--- src/rtl/plic_claim_ctrl.sv ---
// Purpose : per-target PLIC claim/complete sequencer with max-priority search and irq generation.
// Latency : sources->irq_o 2 cycles; claim_i->claim_ack_o 1 cycle in SCAN (3 worst case); complete_i->completed_o 1 cycle.
// Backpress: claims are held off for two settle cycles after each ack; completes are always accepted.
// Build option: define PLIC_INSERVICE_MASK_EN to exclude in-service sources from the search.
module plic_claim_ctrl #(
  parameter int SOURCES       = 16,
  parameter int PRIORITIES    = 7,
  parameter int SOURCES_BITS  = $clog2(SOURCES + 1),
  parameter int PRIORITY_BITS = $clog2(PRIORITIES)
) (
  input  logic                               rst_ni,
  input  logic                               clk_i,
  input  logic [SOURCES-1:0]                 ip_i,
  input  logic [SOURCES-1:0]                 ie_i,
  input  logic [SOURCES*PRIORITY_BITS-1:0]   priority_i,
  input  logic [PRIORITY_BITS-1:0]           threshold_i,
  input  logic                               claim_i,
  output logic                               claim_ack_o,
  output logic [SOURCES_BITS-1:0]            claim_id_o,
  input  logic                               complete_i,
  input  logic [SOURCES_BITS-1:0]            complete_id_i,
  output logic [SOURCES-1:0]                 claimed_o,
  output logic [SOURCES-1:0]                 completed_o,
  output logic                               irq_o
);

  // Search tree is padded up to a power of two; padding leaves never win.
  localparam int LEVELS = (SOURCES > 1) ? $clog2(SOURCES) : 1;
  localparam int NLEAF  = 1 << LEVELS;

  // SETTLE1/SETTLE2 give the gateway time to drop the claimed source and
  // the search register time to reflect that before the next claim.
  typedef enum logic [1:0] {SCAN, SETTLE1, SETTLE2} state_t;

  state_t                     r_state;
  state_t                     w_state_nxt;
  logic [PRIORITY_BITS-1:0]   r_best_pri;
  logic [SOURCES_BITS-1:0]    r_best_id;
  logic                       r_irq;
  logic                       r_claim_ack;
  logic [SOURCES_BITS-1:0]    r_claim_id;
  logic [SOURCES-1:0]         r_claimed;
  logic [SOURCES-1:0]         r_completed;
  logic [SOURCES-1:0]         r_inservice;

  logic [SOURCES-1:0]         w_mask;
  logic [PRIORITY_BITS-1:0]   w_best_pri;
  logic [SOURCES_BITS-1:0]    w_best_id;
  logic                       w_claim_go;
  logic [SOURCES_BITS-1:0]    w_claim_id;
  logic [SOURCES-1:0]         w_claim_oh;
  logic [SOURCES-1:0]         w_cmp_oh;
  logic [SOURCES-1:0]         w_inservice_nxt;

`ifdef PLIC_INSERVICE_MASK_EN
  assign w_mask = r_inservice;
`else
  assign w_mask = '0;
`endif

  // Binary max-tree: leaves are ordered by ID, and the right (higher-ID)
  // child only wins on strictly greater priority, so ties go to the lower ID.
  for (genvar lv = 0; lv <= LEVELS; lv++) begin : g_lvl
    localparam int N = NLEAF >> lv;
    logic [N-1:0][PRIORITY_BITS-1:0] w_pri;
    logic [N-1:0][SOURCES_BITS-1:0]  w_id;
    for (genvar n = 0; n < N; n++) begin : g_node
      if (lv == 0) begin : g_leaf
        if (n < SOURCES) begin : g_src
          assign w_pri[n] = (ip_i[n] & ie_i[n] & ~w_mask[n]) ?
                            priority_i[n*PRIORITY_BITS +: PRIORITY_BITS] : '0;
          assign w_id[n]  = SOURCES_BITS'(n + 1);
        end else begin : g_pad
          assign w_pri[n] = '0;
          assign w_id[n]  = '0;
        end
      end else begin : g_cmp
        logic w_right_wins;
        assign w_right_wins = g_lvl[lv-1].w_pri[2*n+1] > g_lvl[lv-1].w_pri[2*n];
        assign w_pri[n] = w_right_wins ? g_lvl[lv-1].w_pri[2*n+1] : g_lvl[lv-1].w_pri[2*n];
        assign w_id[n]  = w_right_wins ? g_lvl[lv-1].w_id[2*n+1]  : g_lvl[lv-1].w_id[2*n];
      end
    end
  end

  assign w_best_pri = g_lvl[LEVELS].w_pri[0];
  assign w_best_id  = g_lvl[LEVELS].w_id[0];

  // Claim only hands out an ID that would actually raise the interrupt.
  assign w_claim_id = (r_best_pri > threshold_i) ? r_best_id : '0;

  // Next-state logic: a claim is only serviced in SCAN, then the FSM settles for two cycles.
  always_comb begin
    w_state_nxt = r_state;
    w_claim_go  = 1'b0;
    case (r_state)
      SCAN: begin
        if (claim_i) begin
          w_claim_go  = 1'b1;
          w_state_nxt = SETTLE1;
        end
      end
      SETTLE1: w_state_nxt = SETTLE2;
      SETTLE2: w_state_nxt = SCAN;
      default: w_state_nxt = SCAN;
    endcase
  end

  // One-hot claim/complete decode; completes test in-service before this cycle's claim sets it.
  always_comb begin
    w_claim_oh = '0;
    w_cmp_oh   = '0;
    for (int k = 0; k < SOURCES; k++) begin
      w_claim_oh[k] = w_claim_go && (w_claim_id == SOURCES_BITS'(k + 1));
      w_cmp_oh[k]   = complete_i && (complete_id_i == SOURCES_BITS'(k + 1)) && r_inservice[k];
    end
    w_inservice_nxt = (r_inservice & ~w_cmp_oh) | w_claim_oh;
  end

  // FSM state register.
  always_ff @(posedge clk_i or negedge rst_ni) begin
    if (!rst_ni) r_state <= SCAN;
    else         r_state <= w_state_nxt;
  end

  // Search result and interrupt pipeline; ID is forced to 0 when nothing qualifies.
  always_ff @(posedge clk_i or negedge rst_ni) begin
    if (!rst_ni) begin
      r_best_pri <= '0;
      r_best_id  <= '0;
      r_irq      <= 1'b0;
    end else begin
      r_best_pri <= w_best_pri;
      r_best_id  <= (w_best_pri == '0) ? '0 : w_best_id;
      r_irq      <= (r_best_pri > threshold_i);
    end
  end

  // Registered single-cycle pulses and in-service tracking.
  always_ff @(posedge clk_i or negedge rst_ni) begin
    if (!rst_ni) begin
      r_claim_ack <= 1'b0;
      r_claim_id  <= '0;
      r_claimed   <= '0;
      r_completed <= '0;
      r_inservice <= '0;
    end else begin
      r_claim_ack <= w_claim_go;
      r_claim_id  <= w_claim_go ? w_claim_id : '0;
      r_claimed   <= w_claim_oh;
      r_completed <= w_cmp_oh;
      r_inservice <= w_inservice_nxt;
    end
  end

  assign claim_ack_o = r_claim_ack;
  assign claim_id_o  = r_claim_id;
  assign claimed_o   = r_claimed;
  assign completed_o = r_completed;
  assign irq_o       = r_irq;

endmodule

--- config.mk ---
export PLATFORM = asap7
export DESIGN_NAME = plic_claim_ctrl
export DESIGN_NICKNAME = d
export VERILOG_FILES = /design/src/rtl/plic_claim_ctrl.sv
export SDC_FILE = /design/constraint.sdc
export NUM_CORES = 1
export LEC_CHECK = 0
export ABC_CLOCK_PERIOD_IN_PS = 480
export BUFFER_PORTS_ARGS = -buffer_cell BUFx2_ASAP7_75t_R
export CORE_MARGIN = 1.2
export CORE_UTILIZATION = 55
export CORNER = BC
export CTS_CLUSTER_SIZE = 40
export DETAILED_ROUTE_END_ITERATION = 6
export PLACE_DENSITY_LB_ADDON = 0.2
export SKIP_CTS_REPAIR_TIMING = 1
export SLEW_MARGIN = 20
export SYNTH_ARGS = -nofsm -noshare
export SYNTH_HDL_FRONTEND = slang
export SYNTH_SLANG_ARGS = --single-unit
--- constraint.sdc ---
# times in ps, capacitances in fF
create_clock -name clk_i -period 480 [get_ports clk_i]
set_input_delay 72 -clock clk_i [delete_from_list [all_inputs] [get_ports clk_i]]
set_output_delay 72 -clock clk_i [all_outputs]
set_load 5 [all_outputs]
==> results of run 1 <==
==> cell usage in the layout, fill, tap and decap left out, drive strengths merged, types with 3 or more instances in the layout <==
master / Yosys / final
AND2: 40 / 40
AND3: 78 / 78
AND4: 6 / 6
AO21: 42 / 42
AO221: 6 / 6
AO32: 4 / 4
AO33: 7 / 7
AOI21: 13 / 13
AOI211: 4 / 4
AOI22: 4 / 4
BUF: 13 / 144
DFFASRHQN: 65 / 65
INV: 95 / 97
MAJ: 33 / 33
NAND2: 36 / 36
NAND3: 27 / 27
NOR2: 19 / 19
OA21: 26 / 26
OA211: 14 / 14
OA22: 11 / 11
OAI21: 3 / 3
OAI22: 7 / 7
OR2: 13 / 13
OR3: 22 / 22
TIEHI: 1 / 65
==> cell families (layout without fill, tap and decap cells) <==
kind of cell	Yosys count	count (layout)	share of synthesized area (%)
AND/OR/NAND/NOR	243	243	31.25
other	1	65	0.05838
buffers and inverters	108	241	7.103
adder cells (fa/ha/maj)	33	33	5.779
flip-flops	65	65	32.89
AO/OA/AOI/OAI	147	147	22.92
==> cell type report <==
class	instances	area, um2	area share [%]
repair buffers	130	9.477	10.52
inverters	95	4.155	4.611
well taps	84	2.449	2.718
flip-flops and latches	65	24.64	27.34
clock inverters	2	0.1458	0.1618
multi-input cells	423	44.92	49.85
tie cells	65	2.843	3.155
clock buffers	14	1.487	1.650
==> power breakdown <==
part / internal [mW] / total (mW) / switching (mW)
clock: 0.0732 / 0.142 / 0.0689
combinational: 0.130 / 0.280 / 0.149
sequential: 0.199 / 0.222 / 0.0226
==> path summary, 6_finish.rpt <==
kind                                            end  cells after the start
min in group asynchronous   claimed_o[14]$_DFF_PN0_                      1
setup reg to reg           r_inservice[5]$_DFF_PN0_                     10
hold reg to reg            completed_o[5]$_DFF_PN0_                      2
max in group asynchronous   r_best_pri[2]$_DFF_PN0_                      1
hold / removal               r_state[0]$_DFFE_PN0P_                      2
setup / recovery             r_best_id[0]$_DFF_PN0_                     12
==> registers in the layout, indices dropped and copies added (netlist names) <==
signal       flops
claimed_o       16
completed_o     16
r_inservice     16
claim_id_o       5
r_best_id        5
r_best_pri       3
r_state          2
claim_ack_o      1
irq_o            1
==> stage by stage <==
| step | instances | hold slack [ps] | instance area, um2 |
|---|---|---|---|
| final | 878 | 36.05 | 90.12 |
| after global routing | 878 | 33.98 | 90.12 |
| after CTS | 878 | 35.13 | 90.12 |
| after detailed placement | 862 | 44.00 | 88.49 |
| after global placement | 862 | 43.16 | 88.49 |
| after floorplan | 661 | 42.22 | 77.73 |
==> worst register-to-register path: stages (launching register included) <==
cell and delay, ps:
DFFASRHQNx1_ASAP7_75t_R 39, OR2x2_ASAP7_75t_R 19, MAJx2_ASAP7_75t_R 19, OA21x2_ASAP7_75t_R 12, AO21x1_ASAP7_75t_R 24, INVx1_ASAP7_75t_R 21, NAND2x1_ASAP7_75t_R 14, NOR2x1_ASAP7_75t_R 15
AND3x1_ASAP7_75t_R 30, AND2x2_ASAP7_75t_R 20, AO21x1_ASAP7_75t_R 13
==> metal layers <==
| layer | vias to the layer above | track usage, % |
|---|---|---|
| M1 | 2419 | - |
| M2 | 3128 | 17.25 |
| M3 | 339 | 19.99 |
| M4 | 79 | 3.003 |
| M5 | 0 | 3.495 |
| M6 | 0 | 0 |
| M7 | - | 0 |
==> results.md, run 1 <==
Logic synthesis:
- After synthesis, the netlist uses 36 different library cells.
- The gate count after technology mapping is 597.
- The share of synthesized flip-flops with an asynchronous set or reset is 100.0%.
- Yosys attributes the largest share of cell area to DFFASRHQNx1_ASAP7_75t_R 33%, AND3x1_ASAP7_75t_R 9.1%, MAJx2_ASAP7_75t_R 5.8%.
- For this run, the number of Yosys warnings is 1.
- The library cell with the largest summed area after synthesis is DFFASRHQNx1_ASAP7_75t_R.
- For this run, the leading register cell type out of synthesis is DFFASRHQNx1_ASAP7_75t_R.
- The share of synthesized area in the top cell type comes to roughly 33%.
- After synthesis the netlist holds a flip-flop and latch count of between 60 and 70.
- The sequential fraction of the synthesis area is roughly a third.
- The most numerous cell in the Yosys netlist is INVx1_ASAP7_75t_R.
- A synthesized cell averages between 0.1 and 0.15 um2.
- By count the netlist is led by 95 x INVx1_ASAP7_75t_R, 78 x AND3x1_ASAP7_75t_R, 65 x DFFASRHQNx1_ASAP7_75t_R.
- The synthesized netlist occupies a cell area of approximately 75 um2.

Floorplanning:
- The floorplan step set the die height to 14.07 um.
- The I/O pin count is about 130.
- The core area is roughly 130 um2.
- For this configuration, the core starts out at a cell density of about 57%.
- The horizontal extent of the die is between 10 and 15 um.
- Row generation in the floorplan step produced 42 rows.
- The area of the die is ~200 um2.

Global route:
- The via count of the first global-routing pass is 5805.
- The first global-routing pass estimated ~2400 um of wire.
- Entering global routing, the biggest net connects between 60 and 70 pins.
- The overall track demand over capacity in global routing is under 10%.
- The global-route congestion overflow total is 0.

STA:
- The accumulated negative setup slack is 0 ps.
- After layout, the worst path uses 68.60% of the clock period.
- Setup repair after global routing left no endpoint under its margin.
- Once routing completed, OpenROAD measured the worst setup slack at about 150 ps.
- The normalized max-slew margin is a little under a third.
- The number of pins with negative max-slew slack in the final report is 0.
- Derived from the worst setup path, the maximum achievable clock frequency is about 3 GHz.
- The final number of setup-violating endpoints is 0.
- For the pin with the worst max-slew slack, the measured transition is 222.4 ps.
- The clock tree skew after final layout is about 2.5 ps.
- The final hold violation count is 0.
- The post-route minimum period is 329.3 ps.

Job:
- The number of maximum-capacitance violations is 0.

Worst setup path:
- The required time of the critical path is 511 ps.
- Setup slack on the worst reg-to-reg path comes out at 241 ps.
- The worst setup path is launched from an input pin.
- Tracing the worst setup path back leads to its startpoint at ie_i[15].
- The critical path class is in -> reg.
- The sum of buffers and inverters on the critical path is 2.
- The cell that appears most often on the critical path is OA211x2_ASAP7_75t_R.
- The library cell contributing the largest single delay on the critical path is AO33x2_ASAP7_75t_R.
- The worst register-to-register path begins at r_best_pri[0]$_DFF_PN0_.
- The kind of cell adding the most delay to the critical path is compound AO/OA/AOI/OAI gates.
- The endpoint kind of the worst setup timing path is a register.
- The peak per-stage delay on the critical path is 41 ps.
- Data arrives at the worst endpoint at roughly 360 ps.
- The worst-path maximum fanout is 9.
- The critical path goes through BUFx2 -> AO33x2 -> AO21x2 -> OA211x2 -> OA22x2 -> OA21x2 -> OA33x2 -> OR2x2 -> AOI21x1 -> AOI211x1 -> INVx1 -> OA211x2.

Finish:
- At the end of the flow the core is filled with cells to between 60% and 70%.
- The number of filler instances in the final layout is 722.
- The area overhead of the layout relative to synthesis is 20.28%.
- The repair_antennas step left the layout with diodes totalling 0.
- The layout cell share with drive strength beyond 1 is 37.78%.
- The number of nets in the layout is 881.

Status:
- The run finished with clean final reports.

Clock network:
- TritonCTS created 9 clock buffers.
- The clock reaches the later pin of the worst-skew pair after around 45 ps.
- The clock sink total is 65.
- In this run the deepest clock path goes through 2 buffers.
- TritonCTS built the clock tree.
- The cell chosen for the clock root is BUFx4_ASAP7_75t_R.
- Clock-pin slew was measured on the worst setup and hold paths at ~15 ps.
- In this run the number of H-tree levels came out at 3.

Detailed routing:
- The post-detailed-routing wire length is between 1000 and 1500 um.
- After detailed routing, the wire length on M2 is around 480 um.
- The remaining antenna violation count is 0.
- The first-iteration detailed-routing DRC count is approximately 140.
- The M4 wire length is between 100 and 150 um.
- Dividing the detail-routed wire length by the instance count gives around 1.7 um.
- The number of remaining DRC errors is 0.
- The top routing layer in use is M5.
- The detailed-routed wire length on M3 is about 770 um.
- For this run, the detailed router's first-pass iteration total came to 4.
- Using the TritonRoute via totals, the vias-per-cell ratio works out to slightly below 7.
- The total vias in the final route is between 5k and 6k.

Power and ir drop:
- Overall power consumption after layout is estimated at approximately 640 uW.
- IR analysis of the VDD net gives a maximum drop of ~2400 uV.
- Dividing total power by cell area gives a power density of 7143 mW/mm2.
- The leakage power figure is approximately 50 nW.

Place:
- Prior to clock tree synthesis, the placed netlist has a worst setup slack of 107.6 ps.
- The congestion estimate from routability-driven global placement came to 0.5564.
- The number of buffers inserted by port buffering is between 100 and 150.
- The detailed placer's ending HPWL is 1242 um.

Min path:
- In this run the most critical hold path is launched from claim_i.
- The worst hold path belongs to the class in -> reg.
Power figures use the tool's default switching activity.
==> run 2: changes to the inputs <==
--- a/config.mk
+++ b/config.mk
@@ -5,10 +5,11 @@
 export SDC_FILE = /design/constraint.sdc
 export NUM_CORES = 1
 export LEC_CHECK = 0
-export ABC_CLOCK_PERIOD_IN_PS = 480
+export ABC_AREA = 1
+export ABC_CLOCK_PERIOD_IN_PS = 299
 export BUFFER_PORTS_ARGS = -buffer_cell BUFx2_ASAP7_75t_R
 export CORE_MARGIN = 1.2
-export CORE_UTILIZATION = 55
+export CORE_UTILIZATION = 52
 export CORNER = BC
 export CTS_CLUSTER_SIZE = 40
 export DETAILED_ROUTE_END_ITERATION = 6
==> constraint.sdc (replaced) <==
# times in ps, capacitances in fF
create_clock -name clk_i -period 299 [get_ports clk_i]
set_input_delay 44.85 -clock clk_i [delete_from_list [all_inputs] [get_ports clk_i]]
set_output_delay 44.85 -clock clk_i [all_outputs]
set_load 5 [all_outputs]
==> results.md, run 2 <==
Status:
- The run finished, with violations left.
- The checks that failed: setup timing.

STA:
- The part of the cycle the worst path needs is 115.6%.
- The final hold violation count is 0 (unchanged).
- The clock tree skew after final layout is 2.493 ps (-0.04872 ps).
- The measured slew at the worst slew-check pin is 132.8 ps (-89.54 ps).
- Setup repair after global routing could not meet its margin everywhere.
- The final number of setup-violating endpoints is 7 (+7).
- The post-route minimum period is about 350 ps.
- The number of pins with negative max-slew slack in the final report was 0 (unchanged).
- Static timing analysis puts the maximum clock frequency at about 2.9 GHz.
- The normalized max-slew margin is 58.49% (+28 points).
- The minimum setup slack in the final design is -46.51 ps (-197.2 ps).

Min path:
- The class of the tightest hold or removal check is in -> reg.
- The worst hold path begins at claim_i.
- For hold timing, the worst endpoint is r_state[0]$_DFFE_PN0P_.
- The depth of the worst hold-timing path came to 2 (unchanged).

Detailed routing:
- The number of detailed-routing iterations run before antenna repair is 4 (unchanged).
- The number of remaining DRC errors is 0 (unchanged).
- The via density per instance was 5.562 (-18%).
- The first-iteration detailed-routing DRC count is 136 (-4.9%).
- The average wire per cell in the routed design is 1.278 um (-23%).
- The post-detailed-routing wire length is 1567 um (+7.0%).
- The total vias in the final route was 6819 (+14%).
- The remaining antenna violation count is 0 (unchanged).

Logic synthesis:
- The synthesis-stage register bit count is 65 (unchanged).
- Among all flip-flop cells after synthesis, the most frequent one is DFFASRHQNx1_ASAP7_75t_R.
- The most numerous cell in the Yosys netlist is NAND2x1_ASAP7_75t_R.
- The gate count after technology mapping came to 742 (+24%).
- The mean instance size in the synthesized netlist came to 0.1168 um2 (-6.9%).
- The share of synthesized flip-flops with an asynchronous set or reset came to 100.0% (unchanged).
- By area the synthesized netlist is led by DFFASRHQNx1_ASAP7_75t_R 28%, NAND2x1_ASAP7_75t_R 20%, NOR2x1_ASAP7_75t_R 10%.
- Ranked by instance count, the synthesized netlist is headed by 195 x NAND2x1_ASAP7_75t_R, 130 x INVx1_ASAP7_75t_R, 104 x NOR2x1_ASAP7_75t_R.
- The Yosys warning count came to 1 (unchanged).
- The largest total area in the synthesized netlist belongs to DFFASRHQNx1_ASAP7_75t_R.
- The fraction of post-synthesis cell area in the top cell type by area is 28.42% (-4.5 points).
- The summed instance area of the synthesized netlist was 86.69 um2 (+16%).
- The number of distinct standard cells referenced by the synthesized netlist is 34 (-5.6%).
- The sequential fraction of the synthesis area is 28.42% (-4.5 points).

Worst setup path:
- The library cell contributing the largest single delay on the critical path is AOI21x1_ASAP7_75t_R.
- The launch point of the worst path is ie_i[1].
- The beginning of the worst register-to-register path is r_best_pri[2]$_DFF_PN0_.
- The endpoint kind of the worst setup timing path is a register.
- The signal arrival time at the worst endpoint came to 376 ps (+17 ps).
- The worst setup path is of the in -> reg kind.
- In this run the critical register-to-register path is captured at r_inservice[6]$_DFF_PN0_.
- The worst-path maximum fanout came to 7 (-2).
- The slack of the worst reg-to-reg path was 93 ps (-148 ps).
- The required time of the critical path was 330 ps (-181 ps).
- The kind of cell adding the most delay to the critical path is simple AND/OR/NAND/NOR gates.
- The startpoint type of the worst setup path is an input pin.
- The worst-case reg-to-reg path depth is 8 (-2).
- The library cell appearing most often on the critical path is NAND2x1_ASAP7_75t_R.
- The peak per-stage delay on the critical path is 25 ps (-16 ps).
- The sum of buffers and inverters on the critical path is 5 (+3).
- Traced cell by cell, the critical path runs through BUFx6f -> NAND3x2 -> BUFx3 -> NOR2x1 -> NAND2x1 -> AOI21x1 -> NAND2x1 -> NAND2x1 -> AOI21x1 -> INVx2 -> OAI21x1 -> NAND2x1 -> NAND2x2 -> NOR2x1 -> NOR2x1 -> OAI21x1 -> NAND2x1 -> NAND2x2 -> OAI21x1 -> INVx1 -> AOI21x1 -> INVx3 -> AND2x4 -> NOR2x2.

Finish:
- The number of filler instances in the final layout is 883 (+22%).
- The library cells used most frequently in the layout, excluding fill and tap cells, are 194 x BUFx3_ASAP7_75t_R, 188 x NAND2x1_ASAP7_75t_R, 127 x INVx1_ASAP7_75t_R.
- The number of antenna diodes is 0 (unchanged).
- The layout cell share with drive strength beyond 1 is 39.05% (+1.3 points).
- From synthesis to final layout, the design area changed by 41.61%.
- The most common library cell in the layout ignoring fill and taps is BUFx3_ASAP7_75t_R.
- The number of nets in the layout came to 1220 (+38%).
- The final cell count without fillers is 1226 (+40%).
- The final core utilization is 75.27% (+6.8 points).

Global route:
- The via count of the first global-routing pass is 6457 (+11%).
- The largest net degree at the start of global routing is 40 (-39%).
- The overall track demand over capacity in global routing is 7.997% (-1.0 points).
- The first-pass GRT wire length is 2551 um (+5.9%).
- The global-route congestion overflow total is 0 (unchanged).

Floorplanning:
- The horizontal extent of the die is 15.31 um (+8.8%).
- The height of the die was 15.31 um (+8.8%).
- The I/O pin count came to 131 (unchanged).
- The core area is 163.1 um2 (+24%).
- The area of the die is 234.4 um2 (+18%).
- The number of rows created at floorplan is 47 (+12%).
- The starting density of the core is 53.16% (-3.8 points).

Clock network:
- The clock latency at the later pin of the worst-skew pair is 45 ps (about the same).
- The post-CTS clock slew at the launch and capture registers of the worst setup and hold paths is 14 ps (about the same).
- The number of CTS-inserted buffers came to 9 (unchanged).
- The clock sink total is 65 (unchanged).
- The maximum number of buffers from clock root to sink came to 2 (unchanged).
- TritonCTS built the clock tree.
- The deepest level of the CTS H-tree is 3 (unchanged).
- Clock tree synthesis selected as its root buffer the cell BUFx4_ASAP7_75t_R.

Place:
- The number of placed instances, taps included was 1170 (+36%).
- The number of buffers inserted by port buffering was 130 (unchanged).
- The last weighted congestion value of the routability-driven placer was 0.5683 (+2.1%).
- The detailed placer's ending HPWL is 1330 um (+7.1%).

Power and ir drop:
- The total power divided by cell area is 10630 mW/mm2 (+49%).
- The part of the power in combinational logic came to 55.2% (+12 points).
- The internal power of the cells came to 772.0 uW (+92%).
- The net load switching power was 533.0 uW (+120%).
- The maximum vdd drop is 3610 uV (+48%).
- The register share of total power came to 28.8% (-5.7 points).
- The leakage power figure is 77.32 nW (+54%).
- The clock network power share is 16.0% (-6.1 points).
- The switching portion of total power is 40.84% (+3.4 points).

Job:
- The number of maximum-capacitance violations is 0 (unchanged).
## run 2: kinds of logic after synthesis
| group | count (synthesis) | synth area share, % |
|---|---|---|
| DFF | 65 | 28.42 |
| buffers and inverters | 152 | 8.796 |
| and+or+nand+nor | 436 | 50.49 |
| AOI/OAI and AO/OA | 88 | 12.24 |
| other | 1 | 0.05045 |
## run 2: stage by stage
step	hold slack, ps	cell area (um2)	power [mW]	TNS (ps)	setup slack [ps]
floorplan	27.95	89.80	0.8500	-500.7	-76.54
global placement	38.82	113.9	1.040	-588.8	-88.94
detailed placement	39.10	113.9	1.047	-629.3	-95.46
CTS	7.182	115.4	1.253	-304.1	-49.12
global route	6.652	122.8	1.354	-374.1	-59.09
finish	8.591	122.8	1.305	-284.4	-46.51
## run 2: worst max-delay path by stage
stage                                        end  cells after the start
after floorplan           r_best_id[3]$_DFF_PN0_                     23
after global placement    r_best_id[2]$_DFF_PN0_                     24
after detailed placement  r_best_id[2]$_DFF_PN0_                     24
after CTS                 r_best_id[2]$_DFF_PN0_                     24
after global routing      r_best_id[3]$_DFF_PN0_                     24
final                     r_best_id[3]$_DFF_PN0_                     24
## run 2: power groups by stage
| stage | registers, mW | logic (mW) | clock network, mW |
|---|---|---|---|
| after floorplan | 0.378 | 0.472 | 0 |
| after global placement | 0.381 | 0.659 | 0 |
| after detailed placement | 0.383 | 0.664 | 0 |
| after CTS | 0.376 | 0.665 | 0.211 |
| after global routing | 0.380 | 0.753 | 0.221 |
| final | 0.376 | 0.720 | 0.209 |
## run 2: worst reg2reg max path, stage delays in order (launching register included)
cell and delay, ps:
DFFASRHQNx1_ASAP7_75t_R 45, AO22x1_ASAP7_75t_R 22, OAI22x1_ASAP7_75t_R 11, AND2x2_ASAP7_75t_R 17, INVx1_ASAP7_75t_R 9, AND2x2_ASAP7_75t_R 17
INVx1_ASAP7_75t_R 8, OR3x1_ASAP7_75t_R 44, OAI22x1_ASAP7_75t_R 18
## run 2: per-layer routing
layer,vias to the layer above,global-route usage (%),wire length [um]
M1,2981,-,-
M2,3447,16.46,529
M7,-,0,0
M6,0,0,0
M4,64,2.368,160
M3,325,17.48,814
M5,2,2.399,62
## run 2: final cells by class
type                            instances  area [um2]  area share [%]
Inverter                              140       6.342           5.166
Clock buffer                           15       1.458           1.188
Tie cell                               65       2.843           2.316
Sequential cell                        65       24.64           20.07
Multi-Input combinational cell        524       56.51           46.03
Tap cell                               94       2.741           2.233
Timing Repair Buffer                  323       28.23           22.99
